--- src/rtl/layer_seq_pkg.sv ---
// ============================================================================
// Module   : layer_seq_pkg
// Brief    : Shared types and descriptor field layout for the layer sequencer.
// Revision : 1.0 - initial release
// ============================================================================
`default_nettype none

package layer_seq_pkg;

    typedef enum logic [2:0] {
        ST_IDLE  = 3'd0,
        ST_FETCH = 3'd1,
        ST_LATCH = 3'd2,
        ST_ARM   = 3'd3,
        ST_RUN   = 3'd4,
        ST_NEXT  = 3'd5,
        ST_DONE  = 3'd6,
        ST_ERROR = 3'd7
    } seq_state_t;

    localparam int DESC_W     = 23;
    localparam int DIM_LSB    = 0;
    localparam int DIM_W      = 8;
    localparam int DEPTH_LSB  = 8;
    localparam int DEPTH_W    = 9;
    localparam int HS_LSB     = 17;
    localparam int HS_W       = 2;
    localparam int STRIDE_LSB = 19;
    localparam int STRIDE_W   = 3;
    localparam int LAST_BIT   = 22;

    localparam logic [1:0] ERR_NONE    = 2'd0;
    localparam logic [1:0] ERR_DESC    = 2'd1;
    localparam logic [1:0] ERR_TIMEOUT = 2'd2;

endpackage

`default_nettype wire

--- src/rtl/layer_desc_check.sv ---
// ============================================================================
// Module   : layer_desc_check
// Brief    : Combinational sanity check of one layer descriptor.
// Revision : 1.0 - initial release
// ============================================================================
`default_nettype none

module layer_desc_check
    import layer_seq_pkg::*;
(
    input  logic [DESC_W-1:0] desc,
    output logic              valid
);

    logic [DIM_W-1:0]    w_dim;
    logic [DEPTH_W-1:0]  w_depth;
    logic [HS_W-1:0]     w_hs;
    logic [STRIDE_W-1:0] w_stride;
    logic [8:0]          w_min_dim;
    logic                w_unused_last;

    assign w_dim         = desc[DIM_LSB +: DIM_W];
    assign w_depth       = desc[DEPTH_LSB +: DEPTH_W];
    assign w_hs          = desc[HS_LSB +: HS_W];
    assign w_stride      = desc[STRIDE_LSB +: STRIDE_W];
    assign w_unused_last = desc[LAST_BIT];

    // Filter footprint (2*halfsize+1) must fit in the image; 9 bits avoid wrap.
    assign w_min_dim = {6'd0, w_hs, 1'b0} + 9'd1;

    assign valid = (w_dim != '0) && (w_depth != '0) &&
                   (w_stride >= 3'd1) && (w_stride <= 3'd4) &&
                   ({1'b0, w_dim} >= w_min_dim);

endmodule

`default_nettype wire

--- src/rtl/layer_sequencer.sv ---
// ============================================================================
// Module   : layer_sequencer
// Brief    : Walks the layer descriptor table and sequences the Issue stage.
//            Define LAYER_SEQ_TIMEOUT_EN to enable the RUN-state watchdog.
// Revision : 1.0 - initial release
// ============================================================================
`default_nettype none

module layer_sequencer
    import layer_seq_pkg::*;
#(
    parameter int  NUM_LAYERS     = 8,
    parameter int  ARM_CYCLES     = 2,
    parameter int  TIMEOUT_CYCLES = 1_000_000,
    localparam int AW             = $clog2(NUM_LAYERS)
) (
    input  logic              clk,
    input  logic              rst,
    input  logic              start,
    input  logic              abort,
    output logic [AW-1:0]     desc_addr,
    input  logic [DESC_W-1:0] desc_data,
    output logic [7:0]        image_dim,
    output logic [8:0]        image_depth,
    output logic [1:0]        filter_halfsize,
    output logic [2:0]        filter_stride,
    output logic              issue_rst,
    input  logic              issue_done,
    output logic              bank_sel,
    output logic [AW-1:0]     layer_idx,
    output logic              busy,
    output logic              all_done,
    output logic              err,
    output logic [1:0]        err_code
);

    localparam int                  c_arm_w    = (ARM_CYCLES > 1) ? $clog2(ARM_CYCLES) : 1;
    localparam logic [c_arm_w-1:0]  c_arm_last = c_arm_w'(ARM_CYCLES - 1);
    localparam logic [AW-1:0]       c_last_idx = AW'(NUM_LAYERS - 1);

    seq_state_t         r_state;
    logic [AW-1:0]      r_desc_addr;
    logic [AW-1:0]      r_layer_idx;
    logic [7:0]         r_dim;
    logic [8:0]         r_depth;
    logic [1:0]         r_hs;
    logic [2:0]         r_stride;
    logic               r_last;
    logic               r_bank_sel;
    logic               r_issue_rst;
    logic               r_busy;
    logic               r_all_done;
    logic               r_err;
    logic [1:0]         r_err_code;
    logic [c_arm_w-1:0] r_arm_cnt;
    logic               w_desc_valid;

`ifdef LAYER_SEQ_TIMEOUT_EN
    localparam logic [31:0] c_tmo_last = 32'(TIMEOUT_CYCLES - 1);
    logic [31:0] r_run_cnt;
`endif

    layer_desc_check u_desc_check (
        .desc  (desc_data),
        .valid (w_desc_valid)
    );

    always_ff @(posedge clk) begin
        if (!rst) begin
            r_state     <= ST_IDLE;
            r_desc_addr <= '0;
            r_layer_idx <= '0;
            r_dim       <= '0;
            r_depth     <= '0;
            r_hs        <= '0;
            r_stride    <= '0;
            r_last      <= 1'b0;
            r_bank_sel  <= 1'b0;
            r_issue_rst <= 1'b1;
            r_busy      <= 1'b0;
            r_all_done  <= 1'b0;
            r_err       <= 1'b0;
            r_err_code  <= ERR_NONE;
            r_arm_cnt   <= '0;
`ifdef LAYER_SEQ_TIMEOUT_EN
            r_run_cnt   <= '0;
`endif
        end else if (abort) begin
            r_state     <= ST_IDLE;
            r_desc_addr <= '0;
            r_layer_idx <= '0;
            r_bank_sel  <= 1'b0;
            r_issue_rst <= 1'b1;
            r_busy      <= 1'b0;
            r_all_done  <= 1'b0;
            r_err       <= 1'b0;
            r_err_code  <= ERR_NONE;
        end else begin
            r_all_done <= 1'b0;
            case (r_state)
                ST_IDLE: begin
                    r_layer_idx <= '0;
                    r_bank_sel  <= 1'b0;
                    r_err       <= 1'b0;
                    r_err_code  <= ERR_NONE;
                    if (start) begin
                        r_state     <= ST_FETCH;
                        r_desc_addr <= '0;
                        r_busy      <= 1'b1;
                    end
                end
                ST_FETCH: r_state <= ST_LATCH;
                ST_LATCH: begin
                    r_dim    <= desc_data[DIM_LSB +: DIM_W];
                    r_depth  <= desc_data[DEPTH_LSB +: DEPTH_W];
                    r_hs     <= desc_data[HS_LSB +: HS_W];
                    r_stride <= desc_data[STRIDE_LSB +: STRIDE_W];
                    r_last   <= desc_data[LAST_BIT];
                    if (!w_desc_valid) begin
                        r_state    <= ST_ERROR;
                        r_err      <= 1'b1;
                        r_err_code <= ERR_DESC;
                    end else begin
                        r_state   <= ST_ARM;
                        r_arm_cnt <= '0;
                    end
                end
                ST_ARM: begin
                    if (r_arm_cnt == c_arm_last) begin
                        r_state     <= ST_RUN;
                        r_issue_rst <= 1'b0;
`ifdef LAYER_SEQ_TIMEOUT_EN
                        r_run_cnt   <= '0;
`endif
                    end else begin
                        r_arm_cnt <= r_arm_cnt + 1'b1;
                    end
                end
                ST_RUN: begin
                    if (issue_done) begin
                        r_state     <= ST_NEXT;
                        r_issue_rst <= 1'b1;
`ifdef LAYER_SEQ_TIMEOUT_EN
                    end else if (r_run_cnt == c_tmo_last) begin
                        r_state     <= ST_ERROR;
                        r_issue_rst <= 1'b1;
                        r_err       <= 1'b1;
                        r_err_code  <= ERR_TIMEOUT;
                    end else begin
                        r_run_cnt <= r_run_cnt + 32'd1;
`endif
                    end
                end
                ST_NEXT: begin
                    r_bank_sel <= ~r_bank_sel;
                    if (r_last || (r_layer_idx == c_last_idx)) begin
                        r_state    <= ST_DONE;
                        r_all_done <= 1'b1;
                    end else begin
                        r_layer_idx <= r_layer_idx + 1'b1;
                        r_desc_addr <= r_layer_idx + 1'b1;
                        r_state     <= ST_FETCH;
                    end
                end
                ST_DONE: begin
                    r_state <= ST_IDLE;
                    r_busy  <= 1'b0;
                end
                ST_ERROR: r_state <= ST_ERROR;
                default:  r_state <= ST_IDLE;
            endcase
        end
    end

    assign desc_addr       = r_desc_addr;
    assign layer_idx       = r_layer_idx;
    assign image_dim       = r_dim;
    assign image_depth     = r_depth;
    assign filter_halfsize = r_hs;
    assign filter_stride   = r_stride;
    assign bank_sel        = r_bank_sel;
    assign issue_rst       = r_issue_rst;
    assign busy            = r_busy;
    assign all_done        = r_all_done;
    assign err             = r_err;
    assign err_code        = r_err_code;

endmodule

`default_nettype wire

--- config.mk ---
export PLATFORM = asap7
export DESIGN_NAME = layer_sequencer
export DESIGN_NICKNAME = d
export VERILOG_FILES = /design/src/rtl/layer_seq_pkg.sv /design/src/rtl/layer_desc_check.sv /design/src/rtl/layer_sequencer.sv
export SDC_FILE = /design/constraint.sdc
export NUM_CORES = 1
export LEC_CHECK = 0
export ABC_AREA = 1
export BUFFER_PORTS_ARGS = -buffer_cell BUFx2_ASAP7_75t_R
export CORE_MARGIN = 1
export CORE_UTILIZATION = 50
export CORNER = BC
export CTS_CLUSTER_SIZE = 20
export DETAILED_ROUTE_END_ITERATION = 8
export PLACE_DENSITY = 0.85
export SLEW_MARGIN = 15
export SYNTH_ARGS = -nofsm -noshare
export SYNTH_HDL_FRONTEND = slang
export SYNTH_SLANG_ARGS = --single-unit
export TNS_END_PERCENT = 100
--- constraint.sdc ---
# times in ps, capacitances in fF
create_clock -name clk -period 467 [get_ports clk]
set_input_delay 93.4 -clock clk [delete_from_list [all_inputs] [get_ports clk]]
set_output_delay 93.4 -clock clk [all_outputs]
set_load 5 [all_outputs]
==> metrics.cfg, run 1 <==
[run_status]
outcome = completed

[timing]
hold_viol_final = 0
period_needed_ps = 219.0
finalSetupTns_ps = 0
setup_slack_ps = 248.0
layout_worst_path_cycle_share = 0.4690
whs_ps = 43.07
slew_violations = 0
rsz0062_at_grt = false
slew-limit-headroom = 0.6778
finClkSkew_ps = 3.457
max_clock_freq_mhz = 4565
worst_pin_slew_ps = 103.1
setup_violations = 0

[critical_path]
path_class = reg -> out
crit_chain = INVx1 > BUFx2
worstSetupStartpointType = register
critical_path_arrival_ps = 126
worst_ep_required_time_ps = 374
cp_max_fo = 3
crit_path_end_kind = primary output
slowest_stage = DFFHQNx1
cpPeakStageDelay_ps = 47
reg2reg_slack_ps = 254

[clock_tree]
cts-resized-gates = 0
path_clk_slew_ps = 28
numCtsBuffers = 5
h-tree-depth = 2
cts_hold_buf = 0
insertion_delay_ps = 39
clockBufferDepth = 2
cts_tree = built
clock_sinks = 38
cts_setup_buffers = 0
clockRootBuffer = BUFx2

[layout]
drive_above_1_share = 0.4106
fin_util = 0.6152
antenna_cells = 0
area_growth_pct = 19.83
finalInstanceArea_sq_um = 35.41
fin_cells = 358
nets = 329

[synth]
ys.flop_type = DFFHQNx1
synth.area.top_cells = DFFHQNx1, OA211x2, INVx1
synth_top_area_cell = DFFHQNx1
synth-async-reset-ratio = 0
synth_nets = 274
synth.yosys.warnings = 1
ys_ff_latch = 38
synth.distinct_cells = 35
yosysMostFrequentCell = INVx1
synth_top_cells_by_count = INVx1, DFFHQNx1, OA211x2
ys_seq_area_frac = 0.3749
syn_area_per_cell_sq_um = 0.1201
syn-cell-area_sq_um = 29.55
postSynthCellCount = 246
synth_top_area_frac = 0.3749

[power]
p_int_uw = 205.4
switching_power_uw = 70.29
total_power_uw = 275.7
clkPwrFrac = 0.382
worst_ir_drop_vdd_mv = 1.665
swShare = 0.2549
p_leak_nw = 23.10
comb_power_share = 0.151
p_per_area_nw_per_um2 = 7786
p_seq_frac = 0.468

[placed_design]
place_ws_ps = 220.3
placed_area_sq_um = 34.26
dp_hpwl_microns = 411.7
port_buffers = 61
gp_congestion = 0.5331
numPlacedInstances = 350

[route]
wl_m2_microns = 196
postRouteAntennaNets = 0
wl_m4_microns = 68
route.vias.total = 2163
wl_m3_microns = 235
viasPerCell = 6.042
wire_per_inst_microns = 1.472
drc = 0
wirelength_microns = 527
drtIter0Drc = 28
first_pass_iters = 2

[flow_run]
cap_violations = 0

[min_path]
min_path_type = reg -> reg

[floorplanning]
ios = 63
die_h_microns = 9.688
die_w_microns = 9.688
start_util = 0.5134
dieArea_sq_um = 93.86
core-area_sq_um = 57.56
rows = 28

[grt]
grt_overflow = 0
first_global_vias = 2101
track_usage = 0.07337
grt_max_degree = 36
grt_pass1_wl_microns = 874

area by class of cell:
type / count / area, sq um
fill: 301 / 22.15
multi-input combinational: 135 / 14.30
sequential: 38 / 11.08
timing repair buffer: 61 / 4.447
inverter: 59 / 2.756
tap: 56 / 1.633
clock buffer: 8 / 1.152
tie: 1 / 0.04374
power by group through the flow:
stage | combinational (mW) | clock [mW] | sequential (mW)
finish | 0.0416 | 0.105 | 0.129
floorplan | 0.0347 | 0 | 0.132
global route | 0.0433 | 0.109 | 0.129
CTS | 0.0416 | 0.106 | 0.129
global placement | 0.0413 | 0 | 0.134
detailed placement | 0.0415 | 0 | 0.134
path summary, 6_finish.rpt:
path / start / to / depth (start not counted)
hold / removal: bank_sel$_SDFFE_PP0P_ / bank_sel$_SDFFE_PP0P_ / 1
hold reg to reg: bank_sel$_SDFFE_PP0P_ / bank_sel$_SDFFE_PP0P_ / 1
setup reg to reg: r_state[2]$_SDFFE_PP0P_ / r_last$_SDFFE_PN0P_ / 7
setup / recovery: layer_idx[0]$_SDFFE_PP0P_ / layer_idx[0] / 2
metal layers:
layer,share of wire,track usage,vias up
M1,-,-,893
M2,0.37,0.1521,1097
M3,0.45,0.1365,144
M4,0.13,0.04505,29
M5,0.049,0.02677,0
M6,0,0,0
M7,0,0,-
registers in the layout, indices dropped and copies added, names as in the netlist:
register,flops
busy,1
bank_sel,1
issue_rst,1
all_done,1
filter_stride,3
desc_addr,3
layer_idx,3
err_code,1
image_depth,9
image_dim,8
r_last,1
r_arm_cnt,1
filter_halfsize,2
r_state,3
worst max-delay path, delay by kind of cell (launching register included):
kind	cells	cell delay, ps
buffers and inverters	2	40
flip-flops	1	47
cells in the final DEF (no fill, tap or decap), types with 7 or more instances in the layout:
| cell | Yosys | final |
|---|---|---|
| BUFx2 | 6 | 66 |
| INVx1 | 55 | 55 |
| DFFHQNx1 | 38 | 38 |
| OA211x2 | 22 | 22 |
| NAND2x1 | 19 | 19 |
| NOR2x1 | 16 | 16 |
| OR4x1 | 12 | 12 |
| AO21x1 | 10 | 10 |
| AND3x1 | 9 | 9 |
| NOR2x2 | 7 | 7 |
| OA21x2 | 7 | 7 |
| AOI21x1 | 7 | 7 |
cells by family after synthesis:
| group | Yosys count | synth area share |
|---|---|---|
| AO/OA/AOI/OAI | 52 | 0.1934 |
| other | 1 | 0.001480 |
| XOR/XNOR | 1 | 0.005427 |
| adder cells (fa/ha/maj) | 1 | 0.004440 |
| buffers and inverters | 72 | 0.1396 |
| flip-flops | 38 | 0.3749 |
| AND/OR/NAND/NOR | 81 | 0.2807 |
Power figures use the tool's default switching activity.
==> inputs of run 2 (changes only) <==
- ABC_AREA: 1 -> 0
- CORE_UTILIZATION: 50 -> 47
- clock period: 467 -> 190 ps (I/O delays scaled with it)
==> metrics.cfg, run 2 <==
[synth]
postSynthCellCount = 223  ; -9.3%
synth_top_cells_by_count = DFFHQNx1, INVx1, AO21x1, OA211x2, NAND2x1
ys.flop_type = DFFHQNx1
ys_ff_latch = 38  ; unchanged
syn-cell-area_sq_um = 27.75  ; -6.1%
synth_top_area_frac = 0.3994  ; +0.02443
ys_seq_area_frac = 0.3994  ; +0.02443
synth_top_area_cell = DFFHQNx1
synth.area.top_cells = DFFHQNx1, OA211x2, AO21x1
syn_area_per_cell_sq_um = 0.1244  ; +3.6%
synth_nets = 251  ; -8.4%
synth-async-reset-ratio = 0  ; unchanged
synth.distinct_cells = 32  ; -8.6%
synth.yosys.warnings = 1  ; unchanged
yosysMostFrequentCell = DFFHQNx1

[timing]
layout_worst_path_cycle_share = 0.9318
period_needed_ps = 177.0
setup_violations = 0  ; unchanged
finClkSkew_ps = 3.134  ; -0.3236 ps
rsz0062_at_grt = false
max_clock_freq_mhz = 5648
finalSetupTns_ps = 0  ; unchanged
hold_viol_final = 0  ; unchanged
worst_pin_slew_ps = 46.47  ; -56.64 ps
slew_violations = 0  ; unchanged
slew-limit-headroom = 0.8548  ; +0.1770

[layout]
layout_commonest_cell = BUFx2
nets = 314  ; -4.6%
area_growth_pct = 22.07
fill_cells = 319  ; +6.0%
drive_above_1_share = 0.4545  ; +0.04395
antenna_cells = 0  ; unchanged
largest_register_ffs = 9  ; unchanged
layout_common_cells = BUFx2, DFFHQNx1, INVx1
fin_cells = 342  ; -4.5%

[min_path]
min_path_type = in -> reg
worstHoldPathCells = 2  ; +1

[clock_tree]
clockBufferDepth = 2  ; unchanged
cts_tree = built
path_clk_slew_ps = 25  ; -3 ps
numCtsBuffers = 5  ; unchanged
clock_sinks = 38  ; unchanged
cts_hold_buf = 0  ; unchanged
cts_setup_buffers = 0  ; unchanged
cts-resized-gates = 0  ; unchanged
insertion_delay_ps = 38  ; about the same
clockRootBuffer = BUFx2
h-tree-depth = 2  ; unchanged

[power]
p_per_area_nw_per_um2 = 16920  ; +120%
p_leak_nw = 22.97  ; -0.59%
worst_ir_drop_vdd_mv = 3.605  ; +120%

[route]
postRouteAntennaNets = 0  ; unchanged
first_pass_iters = 4  ; +2
drc = 0  ; unchanged
drtIter0Drc = 48  ; +71%
wirelength_microns = 556  ; +5.5%
viasPerCell = 6.301  ; +4.3%
wire_per_inst_microns = 1.626  ; +10%
route.vias.total = 2155  ; -0.37%

[floorplanning]
die_h_microns = 9.683  ; about the same
start_util = 0.4820  ; -0.03141
ios = 63  ; unchanged
core-area_sq_um = 57.56  ; unchanged
dieArea_sq_um = 93.76  ; -0.10%
die_w_microns = 9.683  ; about the same
rows = 28  ; unchanged

[critical_path]
slowest_stage = DFFHQNx1
worstSetupStartpointType = register
reg2reg_depth = 5  ; -2
crit_path_end_kind = register
worst_ep_required_time_ps = 224  ; -150 ps
cpLargestDelayFamily = simple AND/OR/NAND/NOR gates
critical_path_arrival_ps = 211  ; +85 ps
crit_chain = OA31x2 > AND4x2 > OR2x2 > AND4x1 > OA21x2
worst-path-stages = 5  ; +3
cpPeakStageDelay_ps = 49  ; +2 ps
path_class = reg -> reg
cp_max_fo = 8  ; +5
path_buf_inv = 0  ; -2

[flow_run]
cap_violations = 0  ; unchanged

[grt]
grt_max_degree = 27  ; -25%
grt_overflow = 0  ; unchanged
first_global_vias = 2109  ; +0.38%
grt_pass1_wl_microns = 876  ; +0.23%
track_usage = 0.07348  ; +0.0001088

[placed_design]
numPlacedInstances = 335  ; -4.3%
gp_congestion = 0.5437  ; +2.0%
port_buffers = 61  ; unchanged
dp_hpwl_microns = 430.5  ; +4.6%

[run_status]
outcome = completed

[run 2: cell types whose count changed after synthesis, moves of 4 or more]
cell,delta
OA211x2,+5
NOR2x1,-10
NOR2x2,-7
INVx1,-18
OR4x1,-7
AO21x1,+17
NAND2x1,-7
OR3x1,+4
[run 2: layout make-up]
cell class                      count  area (sq um)  area share
Timing Repair Buffer               73         5.555      0.1640
Tie cell                            1       0.04374    0.001291
Multi-Input combinational cell    128         13.27      0.3917
Sequential cell                    38         11.08      0.3272
Clock buffer                        6        0.4811     0.01421
Tap cell                           56         1.633     0.04821
Clock inverter                      1       0.07290    0.002152
Inverter                           39         1.735     0.05123
[run 2: layer usage]
| layer | wire [microns] | vias up | GRT usage |
|---|---|---|---|
| M6 | 0 | 0 | 0 |
| M4 | 54 | 49 | 0.02387 |
| M7 | 0 | - | 0 |
| M2 | 202 | 1086 | 0.1581 |
| M1 | - | 883 | - |
| M5 | 46 | 0 | 0.03946 |
| M3 | 251 | 137 | 0.1389 |
[run 2: power breakdown]
group / internal (mW) / switching [mW]
Sequential: 0.310 / 0.00373
Clock: 0.0512 / 0.102
Combinational: 0.0469 / 0.0591
[run 2: worst paths after layout]
path / start / end / slack [ps]
max: layer_idx[2]$_SDFFE_PP0P_ / desc_addr[1]$_SDFFE_PP0P_ / 13
min reg2reg: issue_rst$_SDFFE_PP1P_ / issue_rst$_SDFFE_PP1P_ / 47
max reg2reg: layer_idx[2]$_SDFFE_PP0P_ / desc_addr[1]$_SDFFE_PP0P_ / 13
min: issue_done / issue_rst$_SDFFE_PP1P_ / 16
[run 2: per-stage QoR]
step                hold WS (ps)    util  total power, mW  setup WS [ps]  instance area (sq um)
floorplan                  45.72       -           0.4085          3.892                  27.75
global placement           47.05  0.5788           0.4310          12.70                  33.32
detailed placement         46.90  0.5788           0.4322          9.038                  33.32
CTS                        15.20  0.5884           0.5734          13.04                  33.87
global route               14.27  0.5884           0.5863          8.217                  33.87
finish                     15.73  0.5884           0.5731          12.96                  33.87
[run 2: logic make-up (layout without fill, tap and decap cells)]
| group | after synthesis | in the layout | share of synthesized area |
|---|---|---|---|
| buffers and inverters | 56 | 119 | 0.1209 |
| DFF | 38 | 38 | 0.3994 |
| and+or+nand+nor | 51 | 51 | 0.1766 |
| xor gates and xnor gates | 1 | 1 | 0.005780 |
| AOI/OAI and AO/OA | 76 | 76 | 0.2958 |
| other | 1 | 1 | 0.001576 |
==> inputs of run 3 (changes only) <==
- PLACE_DENSITY: 0.85 -> not set
- PLACE_DENSITY_LB_ADDON: not set -> 0.2
==> metrics.cfg, run 3 (synthesized netlist as in run 2, its figures left out) <==
[run_status]
outcome = completed

[placed_design]
gp_congestion = 0.5397  ; -0.74%
dp_hpwl_microns = 423.8  ; -1.6%
placed_area_sq_um = 33.34  ; about the same
port_buffers = 61  ; unchanged
place_ws_ps = 12.92  ; +3.885 ps

[critical_path]
critical_path_arrival_ps = 134  ; -76 ps
worstSetupStartpointType = register
reg2reg_to = desc_addr[1]$_SDFFE_PP0P_
cpPeakStageDelay_ps = 43  ; -6 ps
worst_ep_required_time_ps = 152  ; -72 ps
cpLargestDelayFamily = buffers and inverters
reg2reg_depth = 5  ; unchanged
reg2reg_slack_ps = 18  ; +6 ps
slowest_stage = DFFHQNx1
regToRegStartpoint = layer_idx[2]$_SDFFE_PP0P_
path_buf_inv = 3  ; +3
cp_max_fo = 7  ; -1
path_class = reg -> out
crit_chain = BUFx3 > INVx1 > BUFx2
crit_path_end_kind = primary output

[timing]
finClkSkew_ps = 4.507  ; +1.374 ps
worst_pin_slew_ps = 51.42  ; +4.946 ps
finalSetupTns_ps = 0  ; unchanged
hold_viol_final = 0  ; unchanged
slew-limit-headroom = 0.8393  ; -0.01546
setup_slack_ps = 17.75  ; +4.792 ps
layout_worst_path_cycle_share = 0.9066  ; -0.02522
max_clock_freq_mhz = 5806  ; +2.8%
setup_violations = 0  ; unchanged
slew_violations = 0  ; unchanged
period_needed_ps = 172.2  ; -4.792 ps
rsz0062_at_grt = false

[floorplanning]
die_h_microns = 9.683  ; unchanged
ios = 63  ; unchanged
core-area_sq_um = 57.56  ; unchanged
dieArea_sq_um = 93.76  ; unchanged
rows = 28  ; unchanged
die_w_microns = 9.683  ; unchanged
start_util = 0.4820  ; unchanged

[power]
p_seq_frac = 0.545  ; -0.003
swShare = 0.2870  ; -0.0004189
total_power_uw = 575.8  ; +0.47%
p_int_uw = 410.6  ; +0.53%
switching_power_uw = 165.2  ; +0.33%
p_leak_nw = 22.93  ; -0.16%
clkPwrFrac = 0.267  ; about the same
worst_ir_drop_vdd_mv = 3.769  ; +4.6%
comb_power_share = 0.187  ; +0.002
p_per_area_nw_per_um2 = 16970  ; +0.30%

[route]
postRouteAntennaNets = 0  ; unchanged
wl_m4_microns = 63  ; +17%
first_pass_iters = 2  ; -2
route.vias.total = 2194  ; +1.8%
top_layer_used = M5
drc = 0  ; unchanged
drtIter0Drc = 41  ; -15%
wl_m3_microns = 247  ; -1.6%
wire_per_inst_microns = 1.610  ; -0.94%
wl_m2_microns = 211  ; +4.5%
wirelength_microns = 554  ; -0.36%
viasPerCell = 6.378  ; +1.2%

[layout]
largest_register_ffs = 9  ; unchanged
layout_commonest_cell = BUFx2
seq_area_sq_um = 11.08  ; unchanged
multiInputGateArea_sq_um = 13.27  ; unchanged
area_growth_pct = 22.28
fill_cells = 357  ; +12%
antenna_cells = 0  ; unchanged
drive_above_1_share = 0.4583  ; +0.003788
layout_common_cells = BUFx2, DFFHQNx1, INVx1
nets = 315  ; +0.32%
finalInstanceArea_sq_um = 33.93  ; +0.17%

[clock_tree]
insertion_delay_ps = 40  ; about the same
numCtsBuffers = 5  ; unchanged
cts_hold_buf = 0  ; unchanged
clock_sinks = 38  ; unchanged
cts_tree = built
cts_setup_buffers = 0  ; unchanged
clockRootBuffer = BUFx2
path_clk_slew_ps = 28  ; +3 ps
cts-resized-gates = 0  ; unchanged
h-tree-depth = 2  ; unchanged
clockBufferDepth = 2  ; unchanged

[grt]
grt_max_degree = 24  ; -11%
grt_overflow = 0  ; unchanged
track_usage = 0.07532  ; +0.001843
grt_pass1_wl_microns = 895  ; +2.2%
first_global_vias = 2108  ; -0.047%

[min_path]
worstHoldPathCells = 2  ; unchanged
min_path_type = in -> reg
min_to = r_last$_SDFFE_PN0P_
holdCritStartpoint = desc_data[22]

[flow_run]
cap_violations = 0  ; unchanged

[run 3: cell types whose count changed in the layout (fill, tap and decap cells not counted), sizes merged]
cell | before | now
BUF | 79 | 81
[run 3: per-layer routing]
| layer | GRT usage | up-vias |
|---|---|---|
| M2 | 0.1669 | 1136 |
| M4 | 0.03423 | 36 |
| M1 | - | 886 |
| M6 | 0 | 0 |
| M5 | 0.02724 | 0 |
| M3 | 0.1407 | 136 |
| M7 | 0 | - |
[run 3: how the worst max path moves through the flow]
| stage | start | end | slack, ps | cells after the start |
|---|---|---|---|---|
| finish | layer_idx[0]$_SDFFE_PP0P_ | layer_idx[0] | 18 | 3 |
| global placement | layer_idx[2]$_SDFFE_PP0P_ | layer_idx[1]$_SDFFE_PP0P_ | 16 | 6 |
| global route | layer_idx[0]$_SDFFE_PP0P_ | layer_idx[0] | 12 | 3 |
| floorplan | layer_idx[1]$_SDFFE_PP0P_ | desc_addr[1]$_SDFFE_PP0P_ | 4 | 6 |
| detailed placement | layer_idx[2]$_SDFFE_PP0P_ | layer_idx[1]$_SDFFE_PP0P_ | 13 | 6 |
| CTS | layer_idx[0]$_SDFFE_PP0P_ | layer_idx[0] | 17 | 3 |
[run 3: power by group through the flow]
stage	clock (mW)	sequential [mW]	combinational, mW
after floorplan	0	0.326	0.0827
after global placement	0	0.326	0.108
after detailed placement	0	0.326	0.108
after CTS	0.155	0.314	0.108
after global routing	0.163	0.314	0.113
final	0.154	0.314	0.108
[run 3: area by class of cell]
class | count | area share
multi-input combinational | 128 | 0.3911
sequential | 38 | 0.3266
tap | 56 | 0.04813
timing repair buffer | 74 | 0.1646
clock buffer | 7 | 0.01504
inverter | 39 | 0.05114
clock inverter | 1 | 0.002149
tie | 1 | 0.001289
[run 3: metrics by stage]
stage / std cells / hold slack, ps / util
finish: 344 / 15.81 / 0.5894
global route: 344 / 14.33 / 0.5894
CTS: 344 / 15.71 / 0.5894
detailed placement: 336 / 46.85 / 0.5793
global placement: 336 / 46.60 / 0.5793
floorplan: 223 / 45.72 / -
